===== src/rtl/sequenciador_acesso_memoria.sv =====
// Memory-stage access sequencer: splits 32-bit word loads/stores into two
// 16-bit halfword accesses towards MemDados and assembles/sign-extends load results.
module sequenciador_acesso_memoria #(
  parameter int LARGURA_END = 32
) (
  input  logic                   clock,
  input  logic                   reset,
  input  logic                   req_valido,
  input  logic                   req_escrita,
  input  logic                   req_palavra,
  input  logic [LARGURA_END-1:0] req_endereco,
  input  logic [31:0]            req_dado,
  output logic                   req_pronto,
  output logic                   ocupado,
  output logic                   resp_valido,
  output logic [31:0]            resp_dado,
  output logic                   erro_alinhamento,
  output logic [LARGURA_END-1:0] mem_endereco,
  output logic [31:0]            mem_valor,
  output logic                   mem_escrita,
  output logic                   mem_leitura,
  input  logic [31:0]            mem_dado
);

  typedef enum logic [2:0] {OCIOSO, BAIXA, ALTA, FIM, ERRO} estado_t;

  estado_t                estado_q, estado_d;
  logic                   escrita_q, escrita_d;
  logic                   palavra_q, palavra_d;
  logic [LARGURA_END-1:0] end_q, end_d;
  logic [31:0]            dado_q, dado_d;
  logic [15:0]            parte_baixa_q, parte_baixa_d;
  logic [15:0]            parte_alta_q, parte_alta_d;
  logic                   desalinhado;
  logic                   unused_mem_dado_alto;

  // The memory sign-extends halfwords itself; only the low 16 bits carry data.
  assign unused_mem_dado_alto = ^mem_dado[31:16];

  assign desalinhado = req_palavra ? (req_endereco[1:0] != 2'b00) : req_endereco[0];

  always_ff @(posedge clock or posedge reset) begin
    if (reset) begin
      estado_q      <= OCIOSO;
      escrita_q     <= 1'b0;
      palavra_q     <= 1'b0;
      end_q         <= '0;
      dado_q        <= '0;
      parte_baixa_q <= '0;
      parte_alta_q  <= '0;
    end else begin
      estado_q      <= estado_d;
      escrita_q     <= escrita_d;
      palavra_q     <= palavra_d;
      end_q         <= end_d;
      dado_q        <= dado_d;
      parte_baixa_q <= parte_baixa_d;
      parte_alta_q  <= parte_alta_d;
    end
  end

  always_comb begin
    estado_d      = estado_q;
    escrita_d     = escrita_q;
    palavra_d     = palavra_q;
    end_d         = end_q;
    dado_d        = dado_q;
    parte_baixa_d = parte_baixa_q;
    parte_alta_d  = parte_alta_q;
    case (estado_q)
      OCIOSO: begin
        if (req_valido) begin
          escrita_d = req_escrita;
          palavra_d = req_palavra;
          end_d     = req_endereco;
          dado_d    = req_dado;
          estado_d  = desalinhado ? ERRO : BAIXA;
        end
      end
      BAIXA: begin
        if (!escrita_q) parte_baixa_d = mem_dado[15:0];
        estado_d = palavra_q ? ALTA : FIM;
      end
      ALTA: begin
        if (!escrita_q) parte_alta_d = mem_dado[15:0];
        estado_d = FIM;
      end
      FIM:     estado_d = OCIOSO;
      ERRO:    estado_d = OCIOSO;
      default: estado_d = OCIOSO;
    endcase
  end

  // Outputs decode registered state only, so mem_escrita stays glitch-free
  // across the whole cycle for the negedge-writing memory.
  always_comb begin
    req_pronto       = 1'b0;
    ocupado          = 1'b1;
    resp_valido      = 1'b0;
    resp_dado        = '0;
    erro_alinhamento = 1'b0;
    mem_endereco     = '0;
    mem_valor        = '0;
    mem_escrita      = 1'b0;
    mem_leitura      = 1'b0;
    case (estado_q)
      OCIOSO: begin
        req_pronto = 1'b1;
        ocupado    = 1'b0;
      end
      BAIXA: begin
        mem_endereco = end_q;
        mem_escrita  = escrita_q;
        mem_leitura  = !escrita_q;
        if (escrita_q) mem_valor = {16'h0, dado_q[15:0]};
      end
      ALTA: begin
        mem_endereco = end_q + LARGURA_END'(2);
        mem_escrita  = escrita_q;
        mem_leitura  = !escrita_q;
        if (escrita_q) mem_valor = {16'h0, dado_q[31:16]};
      end
      FIM: begin
        resp_valido = 1'b1;
        if (!escrita_q) begin
          if (palavra_q) resp_dado = {parte_alta_q, parte_baixa_q};
          else           resp_dado = {{16{parte_baixa_q[15]}}, parte_baixa_q};
        end
      end
      ERRO: begin
        resp_valido      = 1'b1;
        erro_alinhamento = 1'b1;
      end
      default: ;
    endcase
  end

endmodule

===== config.mk =====
export PLATFORM = ihp-sg13g2
export DESIGN_NAME = sequenciador_acesso_memoria
export DESIGN_NICKNAME = d
export VERILOG_FILES = /design/src/rtl/sequenciador_acesso_memoria.sv
export SDC_FILE = /design/constraint.sdc
export NUM_CORES = 1
export LEC_CHECK = 0
export ABC_AREA = 0
export BUFFER_PORTS_ARGS = -buffer_cell sg13g2_buf_2
export CORE_MARGIN = 24
export CORE_UTILIZATION = 52
export CTS_BUF_LIST = sg13g2_buf_8 sg13g2_buf_16
export CTS_CLUSTER_SIZE = 6
export DETAILED_ROUTE_END_ITERATION = 8
export PLACE_DENSITY = 0.82
export SYNTH_ARGS = -nofsm -noshare
export SYNTH_HDL_FRONTEND = slang
export SYNTH_SLANG_ARGS = --single-unit

===== constraint.sdc =====
create_clock -name clock -period 3 [get_ports clock]
set_clock_uncertainty 0.15 [all_clocks]
set_input_delay 0.15 -clock clock [delete_from_list [all_inputs] [get_ports clock]]
set_output_delay 0.15 -clock clock [all_outputs]
set_load 0.05 [all_outputs]

# == After elaboration in Yosys (flattened, before gate mapping) ==
# Index checks and enable logic that the tools add are counted.
# totals
ff_bits,101
input_bits,101
out_inout_bits,102
word_cells,40
# classes
add_sub_neg,1
eq_ne,5
n_mux,18
bitwise,1
reduce_logical,8
# ops
operator,count
$mux W32,3
$pmux W32 S2,1
$add A32 B2 Y32 const B,1
$mux W16,2
$pmux W16 S2,1
$pmux W3 S3,1
$mux W1,8
$eq A3 B2 Y1 const B,2
$mux W3,2
$reduce_and A2 Y1,3
$reduce_or A2 Y1,2
$eq A3 B1 Y1 const B,1
$eq A3 B3 Y1 const B,1
$logic_not A3 Y1,1
$ne A2 B2 Y1 const B,1
$reduce_bool A2 Y1,1
$logic_not A1 Y1,1
$not A1 Y1,1

# == Logic depth before layout (Yosys ltp) ==
# Gate-level depths: netlist of run 1.
# depth
word_depth,5
mapped_depth,8
depth_no_buf,5

# == Least setup slack after synthesis of run 1 ==
# OpenSTA, ideal clock, no wires.
# synth_path
path_type,register -> register
start,register estado_q[0]
end,register dado_q[10]
setup_ps,118
arrival_time_ps,1486
slack_ps,1246
stages_incl_launch_ff,8
path_buffers,4
period_less_slack_ps,1754
path_cell_list,dfrbpq_1 -> buf_2 -> nor3_1 -> nand2_1 -> buf_1 -> buf_2 -> buf_2 -> mux2_1
# synth_via
elab_chain_cells,2
# synth_lines
item,line,rtl
"start, declared",27,"estado_t estado_q, estado_d;"
"start signal, assigned",52,estado_q <= estado_d;
$logic_not A3 Y1,70,case (estado_q)
$reduce_and A2 Y1 (no line),--,
"end signal, assigned",56,dado_q <= dado_d;
"end, declared",31,"logic [31:0] dado_q, dado_d;"
# No other way between the ends.
# A chain may end at the register's enable or synchronous reset.

# == Worst setup path in the final report of run 1 ==
# layout_path
start,register end_q[1]
end,output port mem_endereco[24]
# layout_via
elab_chain_cells,2
# layout_lines
item,line,rtl
"start, declared",30,"logic [LARGURA_END-1:0] end_q, end_d;"
"start signal, assigned",55,end_q <= end_d;
$add A32 B2 Y32,118,mem_endereco = end_q + LARGURA_END'(2);
$pmux W32 S2,106,case (estado_q)
"end, declared",18,"output logic [LARGURA_END-1:0] mem_endereco,"
# No other way between the ends.

==> results.txt, run 1 <==
Once placement finished, the instance area stood at 0.0113 sq mm. The number of antenna violations at the first check in global routing was 0. The cell at the slowest stage of the critical path is nand4_1. The tools report the synthesized netlist cell count as 531.

The max-fanout violation count was 1; the transition at the pin with the smallest max-transition slack was 0.508 ns. The startpoint identified for the worst register-to-register timing path is estado_q[1]. The synthesized design contains 101 register bits.

The maximum number of pins on one net before global-route repair was 17; the overall fraction of global-route tracks in use was 9.60%. The family with the most delay on the worst path was simple AND/OR/NAND/NOR gates. After synthesis, the netlist uses 30 different library cells.

The run gives 0.0343 sq mm as the die area. The first detailed-routing pass ran for 4 iterations. Final number of max-transition violations: 0. The most used flip-flop cell after synthesis is dfrbpq_1.

The critical path is of the reg -> out type. The well tap count came out at 0. The final reports fail on max-fanout violations. In this run the static leakage power is 0.420 uW. The logs give 0 for the number of DRC violations after detailed routing and 422 MHz for the achievable frequency.

Detailed routing inserted a total of 4936 vias. Setup violations remaining at the end of the flow were counted as 0. The share of total power dissipated in sequential elements is 44.3%. The final critical-path share of the clock period came out at 79.0%. STA classifies the critical path startpoint as a flop.

The number of stages on the worst hold path was 4. The die extent in x was 185 um. The total internal power is 4680 uW, and the total routed wire length on the Metal2 layer is 14000 um. In the layout the commonest cells are buf_2 (170), dfrbpq_1 (101), mux2_1 (98). Once detailed placement completed, the half-perimeter wirelength came to 18900 um. The final layout net count came out at 915. 0 antenna diodes ended up in the layout.

Summed over all nets, wire length on Metal3 after detailed routing comes to 10200 um. With fillers left out, the area of the finished cells amounts to 0.0135 sq mm. Setup slack on the critical path of the routed design comes to 0.629 ns. After detailed routing, the average wire length per cell comes to 30.2 um. Dividing total power by cell area gives a power density of 521 mW/mm^2.

The run gives 17 as the number of buffers created by CTS. The largest single stage delay on the critical path is 0.47 ns. TritonCTS built the clock tree. The run gives 101 as the number of clock sinks. Number of placed I/O pins: 203.

Relative to the synthesized area, the layout overhead comes to 38.0%. The total grt overflow was 0. Largest vdd supply drop: 9680 uV. The destination of the worst register-to-register timing path is parte_alta_q[0]. For the worst flop-to-flop path, the logic depth is 6.

The required time reported for the critical path endpoint is 2.70 ns, and the worst-case setup slack after placement is 1.00 ns. The tools report the via count of the first global-routing pass as 5026. The run finished, with violations left. The run gives 0 as the number of endpoints with negative hold slack in the final report. Destination of the worst hold path: estado_q[0]. After clock tree synthesis, the setup repair step added 0 buffers. Of the total power, combinational logic draws 38.4%. For flop-to-flop paths, the worst setup slack is 1.04 ns. The total number of yosys warnings was 1; the largest fanout on the critical path was 8.

The minimum period implied by the final worst setup slack was 2.37 ns; the clock insertion delay at the later pin of the skew report was 0.29 ns. The post-route netlist has 23.5% of its cells at a drive strength greater than 1. Dividing the detail-routed via count by the number of cells gives 6.00. The buffer cell driving the clock tree root was buf_8. The clock passes through at most 2 buffers.

The run gives 54.0% as the initial core utilization. The die is 185 um tall. The category of the worst setup path capture point is a primary output.

The count of buffers added on input and output ports is 170. Fraction of the core area covered by cells at the end of the flow: 74.5%. In this run the remaining antenna-violating nets after routing total 0. The clock tree synthesis step divided the H-tree into 4 levels. The tools report the start point of the worst min-delay path as req_valido. In this run the cell area of the synthesized design comes to 0.00977 sq mm.

The share of total power dissipated in the clock network is 17.3%. Most common library cell in the layout ignoring fill and taps: buf_2. The critical path buffer and inverter count was 1. The worst pin sits at a relative slew slack of 79.7%. The tools report the final estimated routing congestion in global placement as 0.584. Clock-pin slew was measured on the worst setup and hold paths at 0.03 ns. After routing, the total negative slack on setup checks comes to 0 ns. The class of the most critical hold timing path was in -> reg. The initialized floorplan defines 35 standard-cell rows.

Summed over all nets, the switching power comes to 2350 uW. Counting the fill cells in the layout gives 720. Wires add up to 24900 um. The tools report the Metal4 layer wire length in the routed design as 765 um.

For the global-route wire length before repair, the log shows 37000 um. The signal on the critical path passes through nand4_1 -> nor4_2 -> nand2_1 -> or4_1 -> nand3_1 -> buf_2. Switching portion of total power: 33.5%. The mean post-synth cell area works out to 18.4 sq um. At the worst endpoint, the arrival time is 2.07 ns.

Setup repair after global routing left no endpoint under its margin. Portion of the post-synthesis area used by sequential elements: 50.6%. The first routing iteration left 302 violations. For the reported max-cap violation count, the log shows 0.

The total area inside the core boundary comes to 0.0181 sq mm.
state kept, by name (all words and copies together), names as in the netlist:
register and cells:
dado_q 32, end_q 32, escrita_q 1, estado_q 3, palavra_q 1, parte_alta_q 16
parte_baixa_q 16
area by class of cell:
| type | instances | area, sq um | share of cell area, % |
|---|---|---|---|
| tie cells | 16 | 116 | 0.861 |
| flip-flops and latches | 101 | 4950 | 36.7 |
| clock inverters | 11 | 59.9 | 0.444 |
| repair buffers | 313 | 3330 | 24.7 |
| inverters | 10 | 54.4 | 0.404 |
| clock buffers | 17 | 749 | 5.56 |
| multi-input cells | 355 | 4220 | 31.3 |
synth_stat cells, types with 2 or more instances:
library cell | n | area, sq um
a21o_1 | 10 | 127
a21oi_1 | 35 | 318
a22oi_1 | 21 | 228
and2_1 | 25 | 227
and3_1 | 3 | 38.1
buf_1 | 44 | 319
buf_2 | 16 | 145
buf_4 | 2 | 29.0
buf_8 | 2 | 47.2
dfrbpq_1 | 101 | 4950
inv_1 | 10 | 54.4
mux2_1 | 98 | 1780
nand2_1 | 39 | 283
nand2b_1 | 8 | 72.6
nand3_1 | 21 | 191
nand3b_1 | 3 | 38.1
nand4_1 | 10 | 109
nor2_1 | 11 | 79.8
nor2b_1 | 20 | 181
nor3_1 | 13 | 118
nor3_2 | 2 | 32.7
nor4_2 | 3 | 65.3
o21ai_1 | 26 | 236
or3_1 | 2 | 25.4
worst min-delay path, cell delays in order:
cell,delay (ns)
buf_2,0.07
a21o_1,0.10
a21oi_1,0.07
nor2_1,0.04
through the flow:
stage	power, uW	hold WS [ns]	std cells
2_1_floorplan	5060	0.113	546
3_5_place_dp	5740	0.160	712
6_report	7030	0.0244	823
4_1_cts	7030	0.0118	823
5_1_grt	7340	0.0155	823
3_3_place_gp	5640	0.148	712
power by group through the flow:
| stage | sequential [uW] | clock [uW] | combinational [uW] |
|---|---|---|---|
| detailed placement | 3130 | 0 | 2610 |
| CTS | 3120 | 1230 | 2690 |
| floorplan | 2970 | 0 | 2090 |
| finish | 3120 | 1210 | 2700 |
| global route | 3180 | 1270 | 2880 |
| global placement | 3090 | 0 | 2550 |
layer usage:
layer   part of all wire [%]  track usage, %
Metal3                    41            13.8
Metal5                     0               0
Metal4                   3.1           0.158
Metal2                    56            25.8
repair_timing:
action,in CTS,in global routing
resized for setup,0,0
endpoints found under the hold margin,99,0
hold buffers,83,0
how the worst max path moves through the flow:
stage / start / to / depth (start not counted)
6_report: end_q[1] / mem_endereco[24] / 6
5_1_grt: end_q[1] / mem_endereco[24] / 6
4_1_cts: end_q[1] / mem_endereco[24] / 6
3_5_place_dp: end_q[1] / mem_endereco[24] / 6
3_3_place_gp: end_q[1] / mem_endereco[29] / 6
2_1_floorplan: reset / dado_q[0] / 1
kinds of logic (layout without fill, tap and decap cells):
kind of cell	after synthesis	after routing	share of synthesized area, %
and+or+nand+nor	163	163	15.3
DFF	101	101	50.6
muxes	99	99	18.4
AOI/OAI and AO/OA	92	92	9.30
buffers and inverters	74	351	6.09
other	1	16	0.0743
xor gates and xnor gates	1	1	0.149
Note: power is estimated with default switching activity, not from simulation.
==> inputs of run 2 (changes only) <==
Settings changed: ABC_AREA 0 to 1, CORE_UTILIZATION 52 to 46, PLACE_DENSITY 0.82 to 0.77.
Clock period 3 ns to 1.9 ns, I/O delays scaled along.
==> run 2 against run 1 <==
Against the previous run:
- the flow finishes with violations (max-fanout violations, negative setup slack)
- total power increased by 57%
- via count is 12% higher
- routed wire length up 3.6%
- synthesized area is 4.2% lower
- first-iteration DRC count rose by 13%
- setup slack lost 1.4 ns
- sequential power rose by 49%
- combinational power grew 64%
- clock power up 58%
- core utilization decreased by 4.4 points
- flip-flop and latch count stayed put
- die area up 6.1%
- critical path type unchanged
- largest cell class unchanged
- largest power group unchanged
==> results.txt, run 2 <==
Die area: 0.0363 sq mm. The total number of yosys warnings is 1. The final reports fail on max-fanout violations, negative setup slack. The worst setup path is launched from a flop. The tools report the post-synthesis cell type count as 22. Of all nets on the critical path, the largest fanout is 2. The most common library cell in the layout ignoring fill and taps was buf_2. The class of the most critical hold timing path is reg -> reg. Entering global routing, the biggest net connects 17 pins. Across the placement rows, the number of tap cells is 0.

For this run, the leading register cell type out of synthesis is dfrbpq_1. Setup repair after global routing could not meet its margin everywhere. In the post-synthesis netlist, the biggest area contributors are dfrbpq_1 (53%), nand2_1 (7.5%), mux2_1 (7.0%), o21ai_1 (5.6%), a21oi_1 (5.1%).

Clock latency on the worst-skew pair, taken at its later pin, is 0.29 ns. The tools report the achievable frequency as 380 MHz. Synthesis inferred 101 register bits. The root buffer cell chosen for the clock tree is buf_8. The detailed-routing iteration count for the pre-antenna-repair pass is 4. The tools report the non-filler instance count after layout as 972. The portion of synthesized cell area occupied by the leading cell type was 52.9%; the number of placed I/O pins was 203. The run gives 5521 as the routed via count. The tools report the number of setup violations in the final report as 18. At the placement stage, the worst setup path has a slack of -0.348 ns. For the total inserted antenna cells, the log shows 0. Using the TritonRoute via totals, the vias-per-cell ratio works out to 5.68. In the synthesized netlist, the cells that appear most often are dfrbpq_1 (101), nand2_1 (97), inv_1 (64). The logs give 2.39 ns for the signal arrival time at the worst endpoint and -0.734 ns for the setup slack after layout. The tools report the setup slack on the worst flop-to-flop path as 0.34 ns.

Headroom to the max-slew limit came out at 85.7%. In the final layout, the share of cells above drive strength 1 is 25.3%. The tools report the portion of the post-synthesis area used by sequential elements as 52.9%.

The run gives 0 as the number of DRC violations after detailed routing. The Metal4 layer wire length in the routed design is 1620 um. Minimum period implied by the final worst setup slack: 2.63 ns. The first routing iteration left 341 violations. The number of clock sinks was 101; the via count of the first global-routing pass was 5554. From left edge to right edge, the die measures 191 um. Each instance of the synthesized netlist takes up on average 15.3 sq um. Maximum buffer depth of the clock tree: 2.

The run gives 1064 as the final layout net count. The sum of negative setup slack came out at -8.72 ns. The run gives 4 as the number of levels in the clock H-tree. After floorplanning, the core was sized to cover 0.0199 sq mm. The first global-routing pass estimated 38600 um of wire.

The vertical die dimension is 191 um, and the HPWL reported at the end of detailed placement is 18800 um. The biggest area contributor in the post-synthesis netlist is dfrbpq_1. The run gives 1 as the max-fanout violation count. The number of endpoints with negative hold slack in the final report came out at 0. The required time reported for the critical path endpoint came out at 1.65 ns. The flow ran to the end, but the final reports show violations.

The number of placed instances, taps included, is 846. The area added between synthesis and finish is 49.4%. Length of routed Metal3 wiring: 10100 um.

In the layout the commonest cells are buf_2 (164), dfrbpq_1 (100), buf_1 (100). After detailed routing, the average wire length per cell comes to 26.5 um. Across every metal layer, demand over resource in global routing totals 9.36%. The final number of max-transition violations is 0, and the initial core utilization is 46.9%.

For this design the ratio of total power to cell area is 787 mW/mm^2. After layout, the worst path uses 139% of the clock period. Port buffering added 170 buffers. The post-synthesis instance area is 0.00936 sq mm. The run gives 0.510 uW as the static power due to leakage. In the final layout, the registers with the most flip-flops are dado_q: 32 flops, end_q: 32 flops.

Across the run, the number of max-cap violations was 0. The fraction of the core area covered by cells at the end of the flow came out at 70.1%. TritonCTS built the clock tree.

In the final routing, the length of wire on Metal2 measures 14100 um. Clock tree synthesis inserted a total of 17 buffers. For the final estimated routing congestion in global placement, the log shows 0.570. The total grt overflow was 0; the transition at the pin with the smallest max-transition slack was 0.357 ns. The tools report the number of antenna violations at the first check in global routing as 0. For this block, the routed nets add up to 25800 um of wire. The tools report the number of antenna-violating nets in the routed design as 0. The worst setup path is captured at a primary output. The clock-pin slew on the worst setup and hold paths came out at 0.03 ns.

The worst setup path is of the reg -> out kind. Row count: 37. The worst-case IR drop observed on VDD is 9890 uV. The cell count after synthesis came out at 610. The cell with the most instances after synthesis was dfrbpq_1.
## run 2: kinds of logic (layout without fill, tap and decap cells)
family,after synthesis,after routing,share of synthesized area (%)
buffers and inverters,119,466,7.99
flip-flops,101,101,52.9
multiplexers,36,36,6.98
other,1,16,0.0776
AND/OR/NAND/NOR,222,222,19.0
AO/OA/AOI/OAI,131,131,13.1
## run 2: area by class of cell
cell class,count,area [sq um]
clock buffers,17,749
clock inverters,11,59.9
fillers,842,5960
inverters,67,379
multi-input cells,389,3760
flip-flops and latches,101,4950
tie cells,16,116
repair buffers,371,3970
## run 2: path summary, 6_finish.rpt
path                             startpoint               end  depth (start not counted)
hold reg to reg            parte_baixa_q[3]  parte_baixa_q[3]                          2
max in group asynchronous             reset          end_q[9]                          6
setup reg to reg                estado_q[0]        dado_q[19]                          7
setup / recovery                   end_q[1]  mem_endereco[25]                         18
min in group asynchronous             reset  parte_baixa_q[7]                          3
hold / removal             parte_baixa_q[3]  parte_baixa_q[3]                          2
## run 2: power by group
group          internal [uW]  switching (uW)  total, uW
combinational           1640            2790       4430
sequential              4280             379       4660
clock                   1280             629       1910
total                   7200            3800      11000
## run 2: per-layer routing
metal	share of wire (%)	up-vias	track usage, %
Metal1	-	2760	-
Metal2	55	2529	25.4
Metal3	39	232	13.2
Metal4	6.3	0	0.271
Metal5	0	-	0
## run 2: repair_timing
action	CTS	global route
hold buffers	85	0
setup buffers	6	11
setup endpoints to repair	18	38
pin swaps	9	12
resized for setup	31	26
endpoints found under the hold margin	102	0
## run 2: per-stage QoR
step	area [sq um]	total power [uW]	hold WS, ns
2_1_floorplan	9490	7420	0.0546
3_3_place_gp	11400	8580	0.121
3_5_place_dp	11400	8700	0.126
4_1_cts	13800	10900	0.140
5_1_grt	14000	11500	0.153
6_report	14000	11000	0.140
## run 2: critical path, cell delays in order (launching register included)
cell	delay, ns
dfrbpq_2	0.19
nand2_2	0.06
nor3_2	0.08
nand4_1	0.13
buf_2	0.11
nor3_2	0.09
nand4_1	0.19
nor3_2	0.12
nand4_1	0.17
nor3_2	0.12
nand3_1	0.14
buf_1	0.10
buf_2	0.09
nor2_2	0.08
inv_2	0.05
nand2_2	0.03
nand3_1	0.10
o21ai_1	0.08
buf_4	0.18
==> inputs of run 3 (changes only) <==
Settings changed: TNS_END_PERCENT from default to 30.
==> run 3 against run 2 <==
Against the previous run:
- the flow still finishes with violations (max-fanout violations, negative setup slack)
- register-to-register slack better by 0.11 ns
- via count down 1.1%
- global-route usage up 0.073 points
- maximum frequency down 2.9%
- core utilization down 0.17 points
- combinational power about the same
==> results.txt, run 3 (synthesized netlist as in run 2, its figures left out) <==
The run gives 0.0363 sq mm as the die area. The H-tree was split into 4 levels. The required time reported for the critical path endpoint was 1.65 ns. Dividing the detail-routed via count by the number of cells gives 5.63. Combinational logic is responsible for 40.2% of the overall power. Number of antenna violations at the first check in global routing: 0. The worst setup path is launched from a flop. The cell at the slowest stage of the critical path is nand4_1. Number of cells in the design after placement: 844. For the pin with the worst max-slew slack, the measured transition is 0.334 ns.

The worst setup path is captured at a primary output. Once the floorplan was initialized, standard cells occupied 46.9% of the core. Counting along the longest clock path gives a buffer depth of 2.

Setup repair after global routing could not meet its margin everywhere. In the global route stage, Metal2 resource usage came out at 25.3%. The number of antenna diodes in the final layout is 0. Net switching is 34.6% of the power. Cell type with the highest occurrence count on the critical path: nor3_2.

The class of the most critical hold timing path was in -> async. Setup violations remaining at the end of the flow were counted as 22. The critical path goes through nand2_2 -> nor3_2 -> nand4_1 -> buf_2 -> nor3_2 -> nand4_1 -> nor3_2 -> nand4_1 -> nor3_2 -> nand3_1 -> buf_1 -> buf_2 -> nor2_2 -> nand2_2 -> nand2_2 -> nand3_1 -> o21ai_1 -> buf_4.

Global routing consumed, on the Metal3 layer, 13.3% of the routing resources. In this run, the clock network consumes 17.4% of the power. The setup slack after layout was -0.814 ns.

Max-slew headroom at the worst pin: 86.7%. At the worst endpoint, the arrival time is 2.47 ns. In the final design database the tool counted 1062 nets. The tools report the buffer cell driving the clock tree root as buf_8.

The placed instances occupy a cell area of 0.0114 sq mm. Most common library cell in the layout ignoring fill and taps: buf_2. Summed over all layers, the routed wires come to 25800 um. The area growth from synthesis to layout is 49.0%. The achievable frequency was 368 MHz. Of the available clock period, the critical path in the final layout requires 143%.

For this floorplan the total number of well-tap instances is 0. The row count was 37. The DRC violation total after the first TritonRoute iteration was 407. The number of placed I/O pins is 203, and the maximum number of pins on one net before global-route repair is 17. The first detailed-routing pass took 4 iterations. The category of the most critical setup path was reg -> out. Family with the most delay on the worst path: simple AND/OR/NAND/NOR gates. Static power due to leakage: 0.505 uW.

The overall fraction of global-route tracks in use came out at 9.43%. The tools report the final number of max-transition violations as 0. The flow ran to the end, but the final reports show violations. During placement, the flow inserted port buffers numbering 170. After filler insertion, the fill cell instance count of the layout stands at 891. The largest fanout on the critical path was 3.

Of the total power, registers draw 42.4%. The tools report the global-route wire length before repair as 38900 um. Detailed routing inserted a total of 5458 vias.

The tools report the number of endpoints with negative hold slack in the final report as 0. The largest registers in the layout are dado_q: 32 flops, end_q: 32 flops. The via count of the first global-routing pass came out at 5539. The total power per unit cell area was 791 mW/mm^2. Once detailed placement completed, the half-perimeter wirelength came to 18700 um. TritonCTS built the clock tree. The multi-input logic area is 0.00374 sq mm. Buffers inserted during clock tree synthesis total 17. For the non-filler instance count after layout, the log shows 970. The floorplan step set the die width to 191 um.

The logs give -10.67 ns for the sum of negative setup slack and 7210 uW for the total internal power. The checks that failed: max-fanout violations, negative setup slack. The cell area after layout was 0.0139 sq mm; the clock-pin slew on the worst setup and hold paths was 0.03 ns.

Measured on the finished design, the core utilization comes to 70.0%. The proportion of layout cells with a drive suffix above 1 came out at 25.2%. Max-fanout violation count: 1.

In this design, the stage delay of the slowest critical-path cell is 0.21 ns. For the register cell area after layout, the log shows 0.00495 sq mm. Most crowded layer after global routing: Metal2. Routability-driven placement finished with a final weighted congestion of 0.572. The floorplan step set the die height to 191 um.

The tool flagged a number of max-cap violations equal to 0. The number of buffers and inverters on the critical path is 4. In the layout the commonest cells are buf_2 (161), dfrbpq_1 (99), buf_1 (99). The logs give 101 for the number of clock sinks and 8130 uV for the largest vdd supply drop.

The logs give 3820 uW for the switching power total and 0.0199 sq mm for the area of the core. The clock reaches the later pin of the worst-skew pair after 0.29 ns. For this run the aggregate overflow at the end of global routing stands at 0. The per-cell routed wire length works out to 26.6 um. The run gives 0.505% as the routing usage on Metal4. The number of antenna-violating nets in the routed design was 0; the minimum period implied by the final worst setup slack was 2.71 ns.

The run gives 0.0814 ns as the worst hold slack. In the routed design, unresolved DRC markers number 0.
-- run 3: changes by cell type in the layout (fill, tap and decap cells not counted), moves of 2 or more --
cell / delta
buf_2: -3
buf_4: +5
buf_8: -2
nand2_1: +4
nand2_2: -4
-- run 3: power groups by stage --
stage	registers, uW	logic (uW)	clock network [uW]
6_report	4670	4440	1920
3_5_place_dp	4670	4030	0
2_1_floorplan	4550	2870	0
3_3_place_gp	4640	3930	0
5_1_grt	4750	4780	2020
4_1_cts	4660	4330	1950
-- run 3: final timing paths --
check	from	endpoint	slack [ns]	cells after the start
min reg2reg	parte_baixa_q[8]	parte_baixa_q[8]	0.14	2
min in group clock	parte_baixa_q[8]	parte_baixa_q[8]	0.14	2
max in group asynchronous	reset	parte_baixa_q[15]	1.15	5
max reg2reg	estado_q[1]	estado_q[0]	0.45	5
max	end_q[1]	mem_endereco[26]	-0.81	18
min	reset	dado_q[12]	0.08	3
-- run 3: cell type report --
class                      instances  share of cell area (%)
timing repair buffer             369                    28.3
tie                               16                   0.833
clock buffer                      17                    5.37
sequential                       101                    35.5
clock inverter                    11                   0.429
inverter                          67                    2.76
multi-input combinational        389                    26.9
-- run 3: per-layer routing --
metal   wire length (um)  part of all wire (%)
Metal5                 0                     0
Metal4              1420                   5.5
Metal3             10100                    39
Metal2             14200                    55
-- run 3: worst reg2reg max path, stage by stage, from the launching register on --
cell           delay, ns
dfrbpq_1            0.21
inv_1               0.08
nor3_2              0.17
inv_1               0.23
a22oi_1             0.12
dlygate4sd3_1       0.38
-- run 3: what timing repair did --
action	in CTS	in global routing
setup buffers	12	7
gates resized for setup	26	33
pin swaps	3	5
hold endpoints to repair	100	0
endpoints found under the setup margin	20	45
hold buffers	84	0
-- run 3: per-stage QoR --
step                      power (uW)  worst slack [ns]
after floorplan                 7420            -0.427
after global placement          8580            -0.255
after detailed placement        8700            -0.401
after CTS                      10900            -0.650
after global routing           11600            -0.967
final                          11000            -0.814
